[config.mk]
export PLATFORM = ihp-sg13g2
export DESIGN_NAME = lfsr_bmc_transmitter
export DESIGN_NICKNAME = d
export VERILOG_FILES = /design/src/rtl/lfsr_bmc_transmitter.sv
export SDC_FILE = /design/constraint.sdc
export NUM_CORES = 1
export LEC_CHECK = 0
export BUFFER_PORTS_ARGS = -buffer_cell sg13g2_buf_4
export CORE_ASPECT_RATIO = 0.5
export CORE_MARGIN = 20
export CORE_UTILIZATION = 40
export CTS_BUF_LIST = sg13g2_buf_8
export CTS_CLUSTER_SIZE = 8
export DETAILED_ROUTE_END_ITERATION = 8
export PLACE_DENSITY_LB_ADDON = 0.3
export SLEW_MARGIN = 20
export SYNTH_ARGS = -nofsm -noshare
export SYNTH_HDL_FRONTEND = slang
export SYNTH_SLANG_ARGS = --single-unit
[constraint.sdc]
create_clock -name clk_96MHz -period 1.4 [get_ports clk_96MHz]
set_input_delay 0.07 -clock clk_96MHz [delete_from_list [all_inputs] [get_ports clk_96MHz]]
set_output_delay 0.07 -clock clk_96MHz [all_outputs]
set_load 0.01 [all_outputs]
[src/rtl/lfsr_bmc_transmitter.sv]
// lfsr_bmc_transmitter
//   Generates the 17-bit LFSR bit sequence for a given polynomial and seed and
//   drives it Biphase-Mark-Coded on data_out, one bit every BIT_CLKS clocks.
//   A free-running timestamp counter is captured in the first bit cycle of
//   each frame so loopback benches get known (polynomial, iteration, time) data.
//
//   state   | meaning
//   --------+---------------------------------------------------------------
//   IDLE    | line quiet, ready=1, waiting for start
//   SEND    | frame on the line, envelope=1
//   END     | one cycle after the last bit, done pulse, ready=1
//
// Ports
//   clk_96MHz    in   system clock
//   reset        in   synchronous active-high reset
//   start        in   frame request, taken when ready=1
//   abort        in   stop the frame in progress, no done pulse
//   polynomial   in   LFSR taps, sampled on accept
//   start_data   in   LFSR seed, sampled on accept
//   length       in   number of bits to send, sampled on accept
//   ready        out  start will be accepted
//   envelope     out  high while a frame is on the line
//   data_out     out  BMC line
//   lfsr_state   out  LFSR state generating the current bit
//   iteration    out  index of the current bit
//   ts_first_bit out  timestamp in the first bit cycle of the last frame
//   done         out  1-cycle pulse, frame completed (or zero-length frame)
//   error        out  1-cycle pulse, start rejected (zero seed or polynomial)
module lfsr_bmc_transmitter #(
    parameter int BIT_CLKS = 16,
    parameter int TS_WIDTH = 24
) (
    input  logic                clk_96MHz,
    input  logic                reset,
    input  logic                start,
    input  logic                abort,
    input  logic [16:0]         polynomial,
    input  logic [16:0]         start_data,
    input  logic [16:0]         length,
    output logic                ready,
    output logic                envelope,
    output logic                data_out,
    output logic [16:0]         lfsr_state,
    output logic [16:0]         iteration,
    output logic [TS_WIDTH-1:0] ts_first_bit,
    output logic                done,
    output logic                error
);

    localparam int CW = $clog2(BIT_CLKS);
    localparam logic [CW-1:0] CLK_LAST = CW'(BIT_CLKS - 1);
    localparam logic [CW-1:0] CLK_HALF = CW'(BIT_CLKS / 2);

    typedef enum logic [1:0] {ST_IDLE, ST_SEND, ST_END} state_t;

    state_t              state, state_next;
    logic [16:0]         poly_q;
    logic [16:0]         bits_left;
    logic [CW-1:0]       clk_cnt;
    logic [TS_WIDTH-1:0] ts_cnt;
    logic [16:0]         lfsr_next;

    logic accept, reject, empty, bit_end, frame_end, half_toggle, do_abort;

    assign lfsr_next = {1'b0, lfsr_state[16:1]} ^ (lfsr_state[0] ? poly_q : 17'h0);

    always_comb begin
        state_next  = state;
        accept      = 1'b0;
        reject      = 1'b0;
        empty       = 1'b0;
        bit_end     = 1'b0;
        frame_end   = 1'b0;
        half_toggle = 1'b0;
        do_abort    = 1'b0;
        case (state)
            ST_IDLE, ST_END: begin
                state_next = ST_IDLE;
                if (start) begin
                    if (polynomial == 17'h0 || start_data == 17'h0) begin
                        reject = 1'b1;
                    end else if (length == 17'h0) begin
                        empty = 1'b1;
                    end else begin
                        accept     = 1'b1;
                        state_next = ST_SEND;
                    end
                end
            end
            ST_SEND: begin
                if (abort) begin
                    do_abort   = 1'b1;
                    state_next = ST_IDLE;
                end else if (clk_cnt == '0) begin
                    // bits_left counts the bits still to go after the current one
                    if (bits_left == 17'h0) begin
                        frame_end  = 1'b1;
                        state_next = ST_END;
                    end else begin
                        bit_end = 1'b1;
                    end
                end else begin
                    // mid-bit transition encodes a one
                    half_toggle = (clk_cnt == CLK_HALF) && lfsr_state[0];
                end
            end
            default: state_next = ST_IDLE;
        endcase
        ready    = (state != ST_SEND);
        envelope = (state == ST_SEND);
    end

    always_ff @(posedge clk_96MHz) begin
        if (reset) begin
            state        <= ST_IDLE;
            poly_q       <= 17'h0;
            bits_left    <= 17'h0;
            clk_cnt      <= '0;
            ts_cnt       <= '0;
            ts_first_bit <= '0;
            lfsr_state   <= 17'h0;
            iteration    <= 17'h0;
            data_out     <= 1'b0;
            done         <= 1'b0;
            error        <= 1'b0;
        end else begin
            state  <= state_next;
            ts_cnt <= ts_cnt + TS_WIDTH'(1);
            done   <= empty | frame_end;
            error  <= reject;
            if (accept) begin
                poly_q       <= polynomial;
                lfsr_state   <= start_data;
                iteration    <= 17'h0;
                bits_left    <= length - 17'd1;
                clk_cnt      <= CLK_LAST;
                data_out     <= 1'b1;
                // value the counter will hold in the first bit cycle
                ts_first_bit <= ts_cnt + TS_WIDTH'(1);
            end
            if (do_abort || frame_end) begin
                data_out <= 1'b0;
            end
            if (bit_end) begin
                lfsr_state <= lfsr_next;
                iteration  <= iteration + 17'd1;
                bits_left  <= bits_left - 17'd1;
                clk_cnt    <= CLK_LAST;
                data_out   <= ~data_out;
            end
            if (state == ST_SEND && !abort && clk_cnt != '0) begin
                clk_cnt <= clk_cnt - CW'(1);
            end
            if (half_toggle) begin
                data_out <= ~data_out;
            end
        end
    end

endmodule
==> results of run 1 <==
[synth_stat cells, types with 12 or more instances]
cell	number
sg13g2_a21oi_1	84
sg13g2_mux2_1	16
sg13g2_buf_1	26
sg13g2_nor2_1	96
sg13g2_inv_1	18
sg13g2_nor4_1	12
sg13g2_nor3_1	31
sg13g2_xnor2_1	36
sg13g2_dfrbpq_1	125
sg13g2_o21ai_1	35
sg13g2_buf_2	18
sg13g2_nand3_1	18
sg13g2_and2_1	21
sg13g2_a22oi_1	29
sg13g2_nand2_1	99
[layer usage]
layer	GRT usage [%]	up-vias	part of all wire (%)
Metal5	0.02134	-	0.093
Metal4	0.1594	8	3.8
Metal3	11.02	207	38
Metal2	21.70	3062	58
Metal1	-	3574	-
[power by group through the flow]
stage	sequential [mW]	clock [mW]	combinational, mW
6_report	5.08	3.82	1.02
2_1_floorplan	5.12	0	0.471
3_3_place_gp	5.12	0	0.890
3_5_place_dp	5.12	0	0.904
4_1_cts	5.08	3.85	0.951
5_1_grt	5.09	4.04	1.11
[worst register-to-register path, delay by kind of cell, from the launching register on]
family | cells | stage delay, ps
simple gates | 2 | 450
compound gates | 5 | 450
buf+inv | 4 | 430
flops | 1 | 180
[per-stage QoR]
step / hold WS [ps] / total power [mW] / cells / TNS (ps)
after floorplan: 171.2 / 5.593 / 893 / -442.0
after global placement: 251.6 / 6.006 / 1144 / -13160
after detailed placement: 254.1 / 6.025 / 1144 / -15870
after CTS: 0.3391 / 9.887 / 1223 / -2792
after global routing: 9.303 / 10.24 / 1240 / -10660
final: 16.58 / 9.922 / 1240 / -6217
[cells by family (layout without fill, tap and decap cells)]
group	after synthesis	after routing	share of synthesized area (%)
AND/OR/NAND/NOR	334	334	23.12
AO/OA/AOI/OAI	168	168	13.38
flip-flops	125	125	49.11
buffers and inverters	77	424	6.286
XOR/XNOR	45	45	5.238
multiplexers	19	19	2.808
other	1	125	0.05820
[what timing repair did]
| item | in CTS | in global routing |
|---|---|---|
| pin swaps | 17 | 41 |
| setup buffers | 14 | 19 |
| hold buffers | 10 | 3 |
| endpoints found under the setup margin | 77 | 88 |
| hold endpoints to repair | 10 | 3 |
| resized for setup | 23 | 56 |
[layout make-up]
class,count,area (um^2),area share (%)
flip-flops and latches,125,6131,33.81
multi-input cells,566,5772,31.83
repair buffers,351,4035,22.26
clock buffers,49,1156,6.374
tie cells,125,907.2,5.004
inverters,18,97.98,0.5404
clock inverters,6,32.66,0.1801
[registers in the layout, indices dropped and copies added (netlist names)]
name and count:
done 1, poly_q 17, data_out 1, clk_cnt 4, lfsr_state 17, error 1
iteration 17, ts_cnt 24, bits_left 17, state 2, ts_first_bit 24
[worst min path at each step]
stage / end / slack, ps / cells after the start
after detailed placement: poly_q[13] / 250 / 3
final: poly_q[8] / 20 / 4
after CTS: poly_q[11] / 0.3 / 4
after floorplan: poly_q[0] / 170 / 2
after global routing: lfsr_state[1] / 9 / 3
after global placement: poly_q[13] / 250 / 3
==> reports/summary.log, run 1 <==
[clock_network] largest buffer count on any clock path 3
[drt] DRC violation count after routing 0
[power_and_ir_drop] power density over the cells 547.2 mW/mm^2
[worst_setup_path] CP max stage cell sg13g2_and4_1
[timing] Worst Max-Slew Pin Slew 275.2 ps
[drt] vias after detailed routing 6,851
[placement] sum of net half-perimeters after detailed placement 22,010 um
[clock_network] Root Buffer Master sg13g2_buf_8
[timing] unrepaired setup endpoints after global routing yes
[placement] gpl congestion 0.4988
[placement] dpl cell area 0.01613 mm^2
[drt] post-detailed-route wirelength per cell 23.53 um
[worst_setup_path] Worst path depth 11
[power_and_ir_drop] P_int 8.093 mW
[worst_setup_path] number of buffers and inverters on the critical path 4
[yosys] sequential-to-total area share from yosys stat 49.11%
[finish] final-layout fill cell count 1,559
[finish] area added between synthesis and finish 45.40%
[clock_network] Inserted Clock Buffers 49
[grt] pin count of the biggest net entering global routing 17
[die] Die Outline Area 0.04776 mm^2
[timing] number of max-fanout violations in the final report 1
[grt] total global-route track usage 7.865%
[worst_setup_path] maximum fanout along the worst path 5
[power_and_ir_drop] share of total power in the clock network 38.5%
[worst_setup_path] Setup crit start bits_left[11]
[worst_setup_path] Crit Path Class reg -> reg
[clock_network] clock transition at the register clock pins on the worst setup and hold paths after CTS 20 ps
[worst_setup_path] origin of the critical flop-to-flop path bits_left[11]
[finish] post-route core utilization 60.17%
[timing] worst clock skew 4.318 ps
[drt] routed length on Metal4 1113 um
[placement] Setup Slack @ Placement -249.2 ps
[worst_setup_path] kind of end point of the critical path flop
[worst_setup_path] most frequent cell on the critical path sg13g2_a22oi_1
[timing] setup-violating endpoint count in the final report 50
[run_status] status finished with violations
[yosys] proportion of netlist area held by the largest area contributor 49.11%
[finish] number of nets in the final layout 1,291
[worst_setup_path] crit path cell chain nor4_2, and4_1, buf_2, a22oi_1, a22oi_1, buf_4, buf_1, o21ai_1, buf_1, a22oi_1, a21oi_1
[power_and_ir_drop] net switching power 1.828 mW
[die] DIE HEIGHT 164.9 um
[clock_network] clock tree from TritonCTS built
[yosys] syn_area_per_cell 16.22 um^2
[die] core region area 0.03013 mm^2
[yosys] flip-flop cell with the highest count after synthesis sg13g2_dfrbpq_1
[die] num ports 118
[drt] Metal2 wire length 16,950 um
[grt] global-route wire length before repair 44,580 um
[finish] cell area after layout 0.01813 mm^2
[power_and_ir_drop] leakage power total 882.2 nW
[worst_setup_path] end of the critical path bits_left[12]
[die] die outline width 289.7 um
[worst_setup_path] reg-to-reg endpoint bits_left[12]
[yosys] flop and latch count out of synthesis 125
[yosys] largest area contributor in the netlist sg13g2_dfrbpq_1
[power_and_ir_drop] highest ir drop seen on vdd 8.357 mV
[finish] most common cell after layout, fill and taps aside sg13g2_buf_1
[yosys] YS warnings 1
[timing] worst slew slack as a fraction of its limit 89.02%
[drt] vias per std cell 5.525
[power_and_ir_drop] power share of the sequential group 51.2%
[yosys] synthesized netlist cell count 769
[run_status] violated checks max-fanout violations, negative setup slack
[power_and_ir_drop] Comb pwr share 10.3%
[power_and_ir_drop] sw frac 18.42%
[worst_setup_path] number of cell instances on the worst register-to-register path 11
[hold_path] hold path startpoint polynomial[8]
[clock_network] clock latency of the later-clocked register in the worst-skew pair 300 ps
[drt] antenna-violating nets left 0
[yosys] count of cell types in the netlist 37
[timing] Final Hold Violating Endpoints 0
[worst_setup_path] CP delay by family, top compound AO/OA/AOI/OAI gates
[hold_path] classification of the worst-slack hold path in -> reg
[yosys] post-synth design cell area 0.01247 mm^2
[timing] post-layout minimum cycle time 1649 ps
[drt] number of iterations in the first detailed-routing pass 5
[grt] overflow left after global routing 0
[worst_setup_path] Arrival @ worst endpoint 1820 ps
[die] initial cell density of the core 41.38%
[worst_setup_path] register-to-register path setup slack -250 ps
[timing] maximum clock frequency 606.4 MHz
[timing] final cycle utilization of the critical path 117.8%
[die] placement row count 32
[worst_setup_path] critical path's largest stage delay 230 ps
[finish] number of antenna repair diodes 0
[die] Well Taps 0
[placement] buffers added on ports 117
[clock_network] TritonCTS sink count 125
[worst_setup_path] crit start category flop
[drt] First DRT Iteration DRCs 517
[grt] via count of the first global-routing pass 6,856
[drt] Metal3 wirelength from detailed routing 11,080 um
[grt] number of antenna violations at the first check in global routing 0
[finish] fraction of final layout cells sized beyond drive strength 1 23.23%
[worst_setup_path] Data required, critical path 1570 ps
[timing] final worst setup slack -249.2 ps
[clock_network] depth of the CTS H-tree 5
[finish] most frequent cells in the layout sg13g2_buf_1 (154), sg13g2_buf_4 (129), sg13g2_tiehi (125)
[timing] final slew viol count 0
[drt] drt total wl 29,180 um
[run] Max Cap Viol 0
[yosys] Area contributors post-synth sg13g2_dfrbpq_1 (49%), sg13g2_a21oi_1 (6.1%), sg13g2_nand2_1 (5.8%), sg13g2_nor2_1 (5.6%), sg13g2_xnor2_1 (4.2%)
(Power assumes the default switching activity.)
==> run 2, diff against run 1 <==
- CORE_UTILIZATION: 40 -> 45
- HOLD_SLACK_MARGIN: unset -> 0.08
==> run 2 against run 1 <==
Against the previous run:
- the run still ends with max-fanout violations, negative setup slack unresolved
- utilization is 11 points higher
- worst setup slack lost 7.1 ps
- clock skew rose by 3.8 ps
- clock-buffer cell count stayed put
- critical path depth did not move
- sequential cell count did not move
- sequential share of layout area shrank 1.6 points
- total power is 1.4% higher
- via count grew 5.5%
- largest power group unchanged
==> reports/summary.log, run 2 (same netlist as run 1, synthesis figures left out) <==
[timing] maximum clock frequency 603.8 MHz [-0.43%]
[drt] DRC violation count after routing 0 [unchanged]
[hold_path] hold path startpoint length[5]
[power_and_ir_drop] power density over the cells 528.3 mW/mm^2 [-3.5%]
[worst_setup_path] maximum fanout along the worst path 6 [+1]
[timing] Worst Max-Slew Pin Slew 262.1 ps [-13.10 ps]
[grt] via count of the first global-routing pass 7,057 [+2.9%]
[die] Well Taps 0 [unchanged]
[worst_setup_path] origin of the critical flop-to-flop path bits_left[13]
[placement] Post-Place Cells 1,135 [-0.79%]
[finish] final cell count without fillers 1,278 [+3.1%]
[die] core region area 0.02667 mm^2 [-11%]
[finish] most frequent cells in the layout sg13g2_buf_1 (170), sg13g2_tiehi (125), sg13g2_buf_4 (120)
[die] placement row count 30 [-6.3%]
[worst_setup_path] crit path cell chain nor4_2, nand4_1, o21ai_1, buf_1, buf_2, buf_8, buf_8, buf_1, nor2_1, o21ai_1, a21oi_1
[worst_setup_path] Setup crit start bits_left[13]
[die] Die Outline Area 0.04344 mm^2 [-9.0%]
[timing] worst slew slack as a fraction of its limit 89.55% [+0.52 points]
[timing] worst hold margin 99.79 ps [+83.21 ps]
[drt] vias per std cell 5.654 [+2.3%]
[die] die outline width 275.4 um [-4.9%]
[finish] number of antenna repair diodes 0 [unchanged]
[grt] global-route wire length before repair 46,090 um [+3.4%]
[finish] area added between synthesis and finish 52.76%
[clock_network] Inserted Clock Buffers 49 [unchanged]
[worst_setup_path] CP delay by family, top simple AND/OR/NAND/NOR gates
[worst_setup_path] Arrival @ worst endpoint 1820 ps [about the same]
[timing] final cycle utilization of the critical path 118.3% [+0.51 points]
[run_status] status finished with violations
[grt] number of antenna violations at the first check in global routing 0 [unchanged]
[worst_setup_path] number of buffers and inverters on the critical path 5 [+1]
[drt] post-detailed-route wirelength per cell 24.01 um [+2.0%]
[drt] antenna-violating nets left 0 [unchanged]
[worst_setup_path] Crit Path Class reg -> reg
[timing] worst clock skew 8.148 ps [+3.830 ps]
[run_status] violated checks max-fanout violations, negative setup slack
[drt] vias after detailed routing 7,226 [+5.5%]
[hold_path] classification of the worst-slack hold path in -> reg
[worst_setup_path] kind of end point of the critical path flop
[clock_network] clock latency of the later-clocked register in the worst-skew pair 300 ps [about the same]
[clock_network] Root Buffer Master sg13g2_buf_8
[die] initial cell density of the core 46.76% [+5.4 points]
[power_and_ir_drop] highest ir drop seen on vdd 6.690 mV [-20%]
[worst_setup_path] Data required, critical path 1560 ps [about the same]
[drt] drt total wl 30,680 um [+5.1%]
[finish] registers with the most flip-flops ts_cnt (24), ts_first_bit (24)
[timing] Final Hold Violating Endpoints 0 [unchanged]
[worst_setup_path] crit start category flop
[worst_setup_path] critical path's largest stage delay 220 ps [about the same]
[finish] cell area after layout 0.01905 mm^2 [+5.1%]
[grt] overflow left after global routing 0 [unchanged]
[clock_network] clock transition at the register clock pins on the worst setup and hold paths after CTS 30 ps [about the same]
[placement] gpl congestion 0.5126 [+2.8%]
[placement] sum of net half-perimeters after detailed placement 21,380 um [-2.9%]
[timing] final slew viol count 0 [unchanged]
[run] Max Cap Viol 0 [unchanged]
[finish] fraction of final layout cells sized beyond drive strength 1 22.85% [-0.38 points]
[die] DIE HEIGHT 157.7 um [-4.3%]
[clock_network] TritonCTS sink count 125 [unchanged]
[timing] unrepaired setup endpoints after global routing yes
[timing] post-layout minimum cycle time 1656 ps [+7.141 ps]
[timing] number of max-fanout violations in the final report 1 [unchanged]
[clock_network] depth of the CTS H-tree 5 [unchanged]
[drt] First DRT Iteration DRCs 495 [-4.3%]
[grt] pin count of the biggest net entering global routing 17 [unchanged]
[clock_network] clock tree from TritonCTS built
[grt] total global-route track usage 8.863% [+1.0 points]
[worst_setup_path] CP max stage cell sg13g2_nand4_1
[placement] Setup Slack @ Placement -180.3 ps [+68.91 ps]
[finish] post-route core utilization 71.42% [+11 points]
[placement] dpl cell area 0.01610 mm^2 [-0.19%]
[timing] final worst setup slack -256.3 ps [-7.141 ps]
[clock_network] largest buffer count on any clock path 3 [unchanged]
[finish] number of nets in the final layout 1,329 [+2.9%]
[placement] buffers added on ports 117 [unchanged]
[drt] number of iterations in the first detailed-routing pass 5 [unchanged]
[timing] setup-violating endpoint count in the final report 53 [+6.0%]
[power_and_ir_drop] leakage power total 648.8 nW [-26%]
[die] num ports 118 [unchanged]
[timing] setup total negative slack -7258 ps [-1041 ps]
[power_and_ir_drop] power after layout 10.06 mW [+1.4%]
[finish] most common cell after layout, fill and taps aside sg13g2_buf_1
-- run 2: changes by cell type in the layout (fill, tap and decap cells not counted), moves of 10 or more --
cell,previous run,this run
sg13g2_dlygate4sd3_1,13,42
sg13g2_buf_1,154,170
sg13g2_buf_2,32,21
sg13g2_buf_16,0,10
-- run 2: cell type report --
type	count	area, um^2
fillers	1164	7622
inverters	18	97.98
multi-input cells	566	5812
tie cells	125	907.2
flip-flops and latches	125	6134
clock inverters	6	32.66
clock buffers	49	1156
repair buffers	389	4910
-- run 2: worst register-to-register path, stage delays in order (launching register included) --
cell and delay, ps:
sg13g2_dfrbpq_2 190, sg13g2_nor4_2 210, sg13g2_nand4_1 220, sg13g2_o21ai_1 200
sg13g2_buf_1 120, sg13g2_buf_2 90, sg13g2_buf_8 80, sg13g2_buf_8 70
sg13g2_buf_1 70, sg13g2_nor2_1 50, sg13g2_o21ai_1 120, sg13g2_a21oi_1 90
-- run 2: repair_timing --
action	4_1_cts	5_1_grt
hold buffers	43	0
pin swaps	19	65
hold endpoints to repair	51	0
setup endpoints to repair	51	99
resized for setup	20	87
setup buffers	17	33
-- run 2: final timing paths --
| kind | to | depth (start not counted) | slack (ps) |
|---|---|---|---|
| max | iteration[1] | 11 | -260 |
| min | bits_left[5] | 5 | 100 |
| max reg2reg | iteration[1] | 11 | -260 |
| min reg2reg | poly_q[15] | 2 | 300 |
-- run 2: routing by layer --
| metal | routed length [um] | part of all wire [%] | GRT usage [%] |
|---|---|---|---|
| Metal2 | 17360 | 57 | 23.92 |
| Metal5 | 63 | 0.21 | 0.03913 |
| Metal4 | 1430 | 4.7 | 0.1757 |
| Metal3 | 11820 | 39 | 12.82 |
-- run 2: power by group --
part / total (mW) / internal, mW / switching, mW
logic: 1.14 / 0.594 / 0.550
clock network: 3.83 / 2.57 / 1.27
registers: 5.09 / 5.02 / 0.0644
==> run 3, diff against run 2 <==
- TNS_END_PERCENT: unset -> 50
==> run 3 against run 2 <==
Against the previous run:
- the run still ends with max-fanout violations, negative setup slack unresolved
- non-clock buffer count fell by 23
- routed wire length fell by 3.1%
- clock power barely moved
- die area did not move
- sequential cell count did not move
- worst setup slack improved by 73 ps
- critical path depth fell by 1
- combinational power fell by 7%
- global-route usage fell by 0.11 points
- clock skew rose by 1.6 ps
- sequential share of layout area rose by 0.91 points
- hold slack got worse by 2.7 ps
==> reports/summary.log, run 3 (same netlist as run 1, synthesis figures left out) <==
[run_status] status finished with violations
[run_status] violated checks max-fanout violations, negative setup slack
[placement] Setup Slack @ Placement -284.3 ps [-103.9 ps]
[grt] overflow left after global routing 0 [unchanged]
[drt] post-detailed-route wirelength per cell 23.69 um [-1.3%]
[die] num ports 118 [unchanged]
[timing] setup total negative slack -2088 ps [+5170 ps]
[drt] vias after detailed routing 7,020 [-2.9%]
[timing] post-layout minimum cycle time 1584 ps [-72.66 ps]
[drt] antenna-violating nets left 0 [unchanged]
[finish] most common cell after layout, fill and taps aside sg13g2_buf_1
[power_and_ir_drop] power share of the sequential group 51.1% [+0.6 points]
[worst_setup_path] register-to-register path setup slack -180 ps [+70 ps]
[clock_network] clock transition at the register clock pins on the worst setup and hold paths after CTS 20 ps [about the same]
[drt] First DRT Iteration DRCs 399 [-19%]
[die] placement row count 30 [unchanged]
[placement] sum of net half-perimeters after detailed placement 21,370 um [about the same]
[power_and_ir_drop] leakage power total 669.9 nW [+3.3%]
[hold_path] hold path startpoint length[8]
[power_and_ir_drop] P_int 8.120 mW [-0.77%]
[timing] worst clock skew 9.788 ps [+1.640 ps]
[grt] pin count of the biggest net entering global routing 17 [unchanged]
[grt] via count of the first global-routing pass 6,962 [-1.3%]
[die] initial cell density of the core 46.76% [unchanged]
[drt] drt total wl 29,730 um [-3.1%]
[worst_setup_path] Arrival @ worst endpoint 1750 ps [-70 ps]
[timing] final slew viol count 0 [unchanged]
[timing] Worst Max-Slew Pin Slew 274.8 ps [+12.66 ps]
[worst_setup_path] origin of the critical flop-to-flop path clk_cnt[0]
[worst_setup_path] Crit Path Class reg -> reg
[clock_network] clock tree from TritonCTS built
[finish] number of antenna repair diodes 0 [unchanged]
[clock_network] largest buffer count on any clock path 3 [unchanged]
[clock_network] clock latency of the later-clocked register in the worst-skew pair 300 ps [about the same]
[finish] final-layout fill cell count 1,193 [+2.5%]
[placement] gpl congestion 0.5098 [-0.55%]
[worst_setup_path] kind of end point of the critical path flop
[clock_network] Inserted Clock Buffers 49 [unchanged]
[finish] most frequent cells in the layout sg13g2_buf_1 (146), sg13g2_buf_4 (129), sg13g2_tiehi (125)
[timing] maximum clock frequency 631.5 MHz [+4.6%]
[drt] number of iterations in the first detailed-routing pass 4 [-1]
[timing] Final Hold Violating Endpoints 0 [unchanged]
[die] core region area 0.02667 mm^2 [unchanged]
[run] Max Cap Viol 0 [unchanged]
[clock_network] Root Buffer Master sg13g2_buf_8
[timing] number of max-fanout violations in the final report 1 [unchanged]
[power_and_ir_drop] power density over the cells 537.3 mW/mm^2 [+1.7%]
[clock_network] TritonCTS sink count 125 [unchanged]
[worst_setup_path] reg-to-reg endpoint iteration[15]
[hold_path] instance count along the most critical hold path 5 [unchanged]
[die] DIE HEIGHT 157.7 um [unchanged]
[die] die outline width 275.4 um [unchanged]
[grt] total global-route track usage 8.757% [-0.11 points]
[drt] vias per std cell 5.594 [-1.1%]
[finish] number of nets in the final layout 1,306 [-1.7%]
[timing] setup-violating endpoint count in the final report 35 [-34%]
[finish] area added between synthesis and finish 48.63%
[timing] final worst setup slack -183.7 ps [+72.66 ps]
[drt] DRC violation count after routing 0 [unchanged]
[timing] final cycle utilization of the critical path 113.1% [-5.2 points]
[finish] fraction of final layout cells sized beyond drive strength 1 24.38% [+1.5 points]
[grt] number of antenna violations at the first check in global routing 0 [unchanged]
[power_and_ir_drop] Comb pwr share 10.7% [-0.7 points]
[placement] buffers added on ports 117 [unchanged]
[power_and_ir_drop] share of total power in the clock network 38.2% [about the same]
[die] Die Outline Area 0.04344 mm^2 [unchanged]
[timing] worst slew slack as a fraction of its limit 89.04% [-0.51 points]
[worst_setup_path] maximum fanout along the worst path 5 [-1]
[power_and_ir_drop] net switching power 1.837 mW [-2.3%]
[worst_setup_path] Data required, critical path 1570 ps [about the same]
[hold_path] terminating pin of the worst hold path bits_left[8]
[hold_path] classification of the worst-slack hold path in -> reg
[clock_network] depth of the CTS H-tree 5 [unchanged]
[timing] unrepaired setup endpoints after global routing yes
[worst_setup_path] number of cell instances on the worst register-to-register path 10 [-1]
[die] Well Taps 0 [unchanged]
[power_and_ir_drop] highest ir drop seen on vdd 8.457 mV [+26%]
[worst_setup_path] crit start category flop
[finish] registers with the most flip-flops ts_cnt (24), ts_first_bit (24)
[grt] global-route wire length before repair 45,450 um [-1.4%]
[power_and_ir_drop] sw frac 18.45% [-0.23 points]
## run 3: cell count changes in the layout (fill, tap and decap cells not counted), moves of 8 or more
| cell | previous run | this run |
|---|---|---|
| sg13g2_buf_1 | 170 | 146 |
| sg13g2_buf_16 | 10 | 2 |
| sg13g2_buf_2 | 21 | 31 |
| sg13g2_buf_4 | 120 | 129 |
| sg13g2_buf_8 | 74 | 64 |
| sg13g2_nand2_1 | 89 | 78 |
| sg13g2_nand2_2 | 11 | 22 |
## run 3: cell type report
class	count	area (um^2)	area share, %
multi-input cells	566	5842	31.52
tie cells	125	907.2	4.895
flip-flops and latches	125	6136	33.11
inverters	18	99.79	0.5384
clock inverters	6	32.66	0.1762
repair buffers	366	4360	23.52
clock buffers	49	1156	6.236
## run 3: per-layer routing
layer,global-route usage [%],vias to the layer above,wire [um]
Metal5,0,-,19
Metal4,0.2893,2,1648
Metal3,12.50,254,11300
Metal2,23.79,3164,16760
Metal1,-,3600,-
## run 3: worst max path at each step
stage,from,to,slack (ps),depth (start not counted)
after floorplan,clk_cnt[0],bits_left[15],-100,9
after global placement,start_data[15],lfsr_state[8],-260,10
after detailed placement,start_data[15],iteration[9],-280,9
after CTS,bits_left[11],bits_left[13],-110,9
after global routing,clk_cnt[0],iteration[15],-270,11
final,clk_cnt[0],iteration[15],-180,10
## run 3: timing repair
action,CTS,global route
gates resized for setup,23,74
setup endpoints to repair,66,102
pin swaps,21,30
endpoints found under the hold margin,47,0
setup buffers,13,23
hold buffers,43,0
## run 3: stage by stage
step	utilization [%]	instances	power, mW	cell area (um^2)	hold WS [ps]
after CTS	67.34	1234	9.894	17960	84.13
final	69.49	1255	9.958	18530	97.07
after detailed placement	59.65	1123	5.985	15910	248.8
after global routing	69.49	1255	10.26	18530	105.9
after global placement	59.65	1123	5.962	15910	245.3
after floorplan	-	893	5.593	13410	171.2
## run 3: critical path, stage by stage, from the launching register on
cell             delay (ps)
sg13g2_dfrbpq_2         190
sg13g2_or4_1            230
sg13g2_nor3_2           150
sg13g2_o21ai_1           90
sg13g2_buf_2            110
sg13g2_buf_2             90
sg13g2_buf_2             80
sg13g2_nor4_2           180
sg13g2_nand2_1          110
sg13g2_or2_1            140
sg13g2_a21oi_2           80
## run 3: power groups by stage
stage	sequential (mW)	clock, mW	combinational [mW]
after floorplan	5.12	0	0.471
after global placement	5.11	0	0.850
after detailed placement	5.12	0	0.868
after CTS	5.08	3.85	0.960
after global routing	5.10	4.01	1.15
final	5.09	3.81	1.06
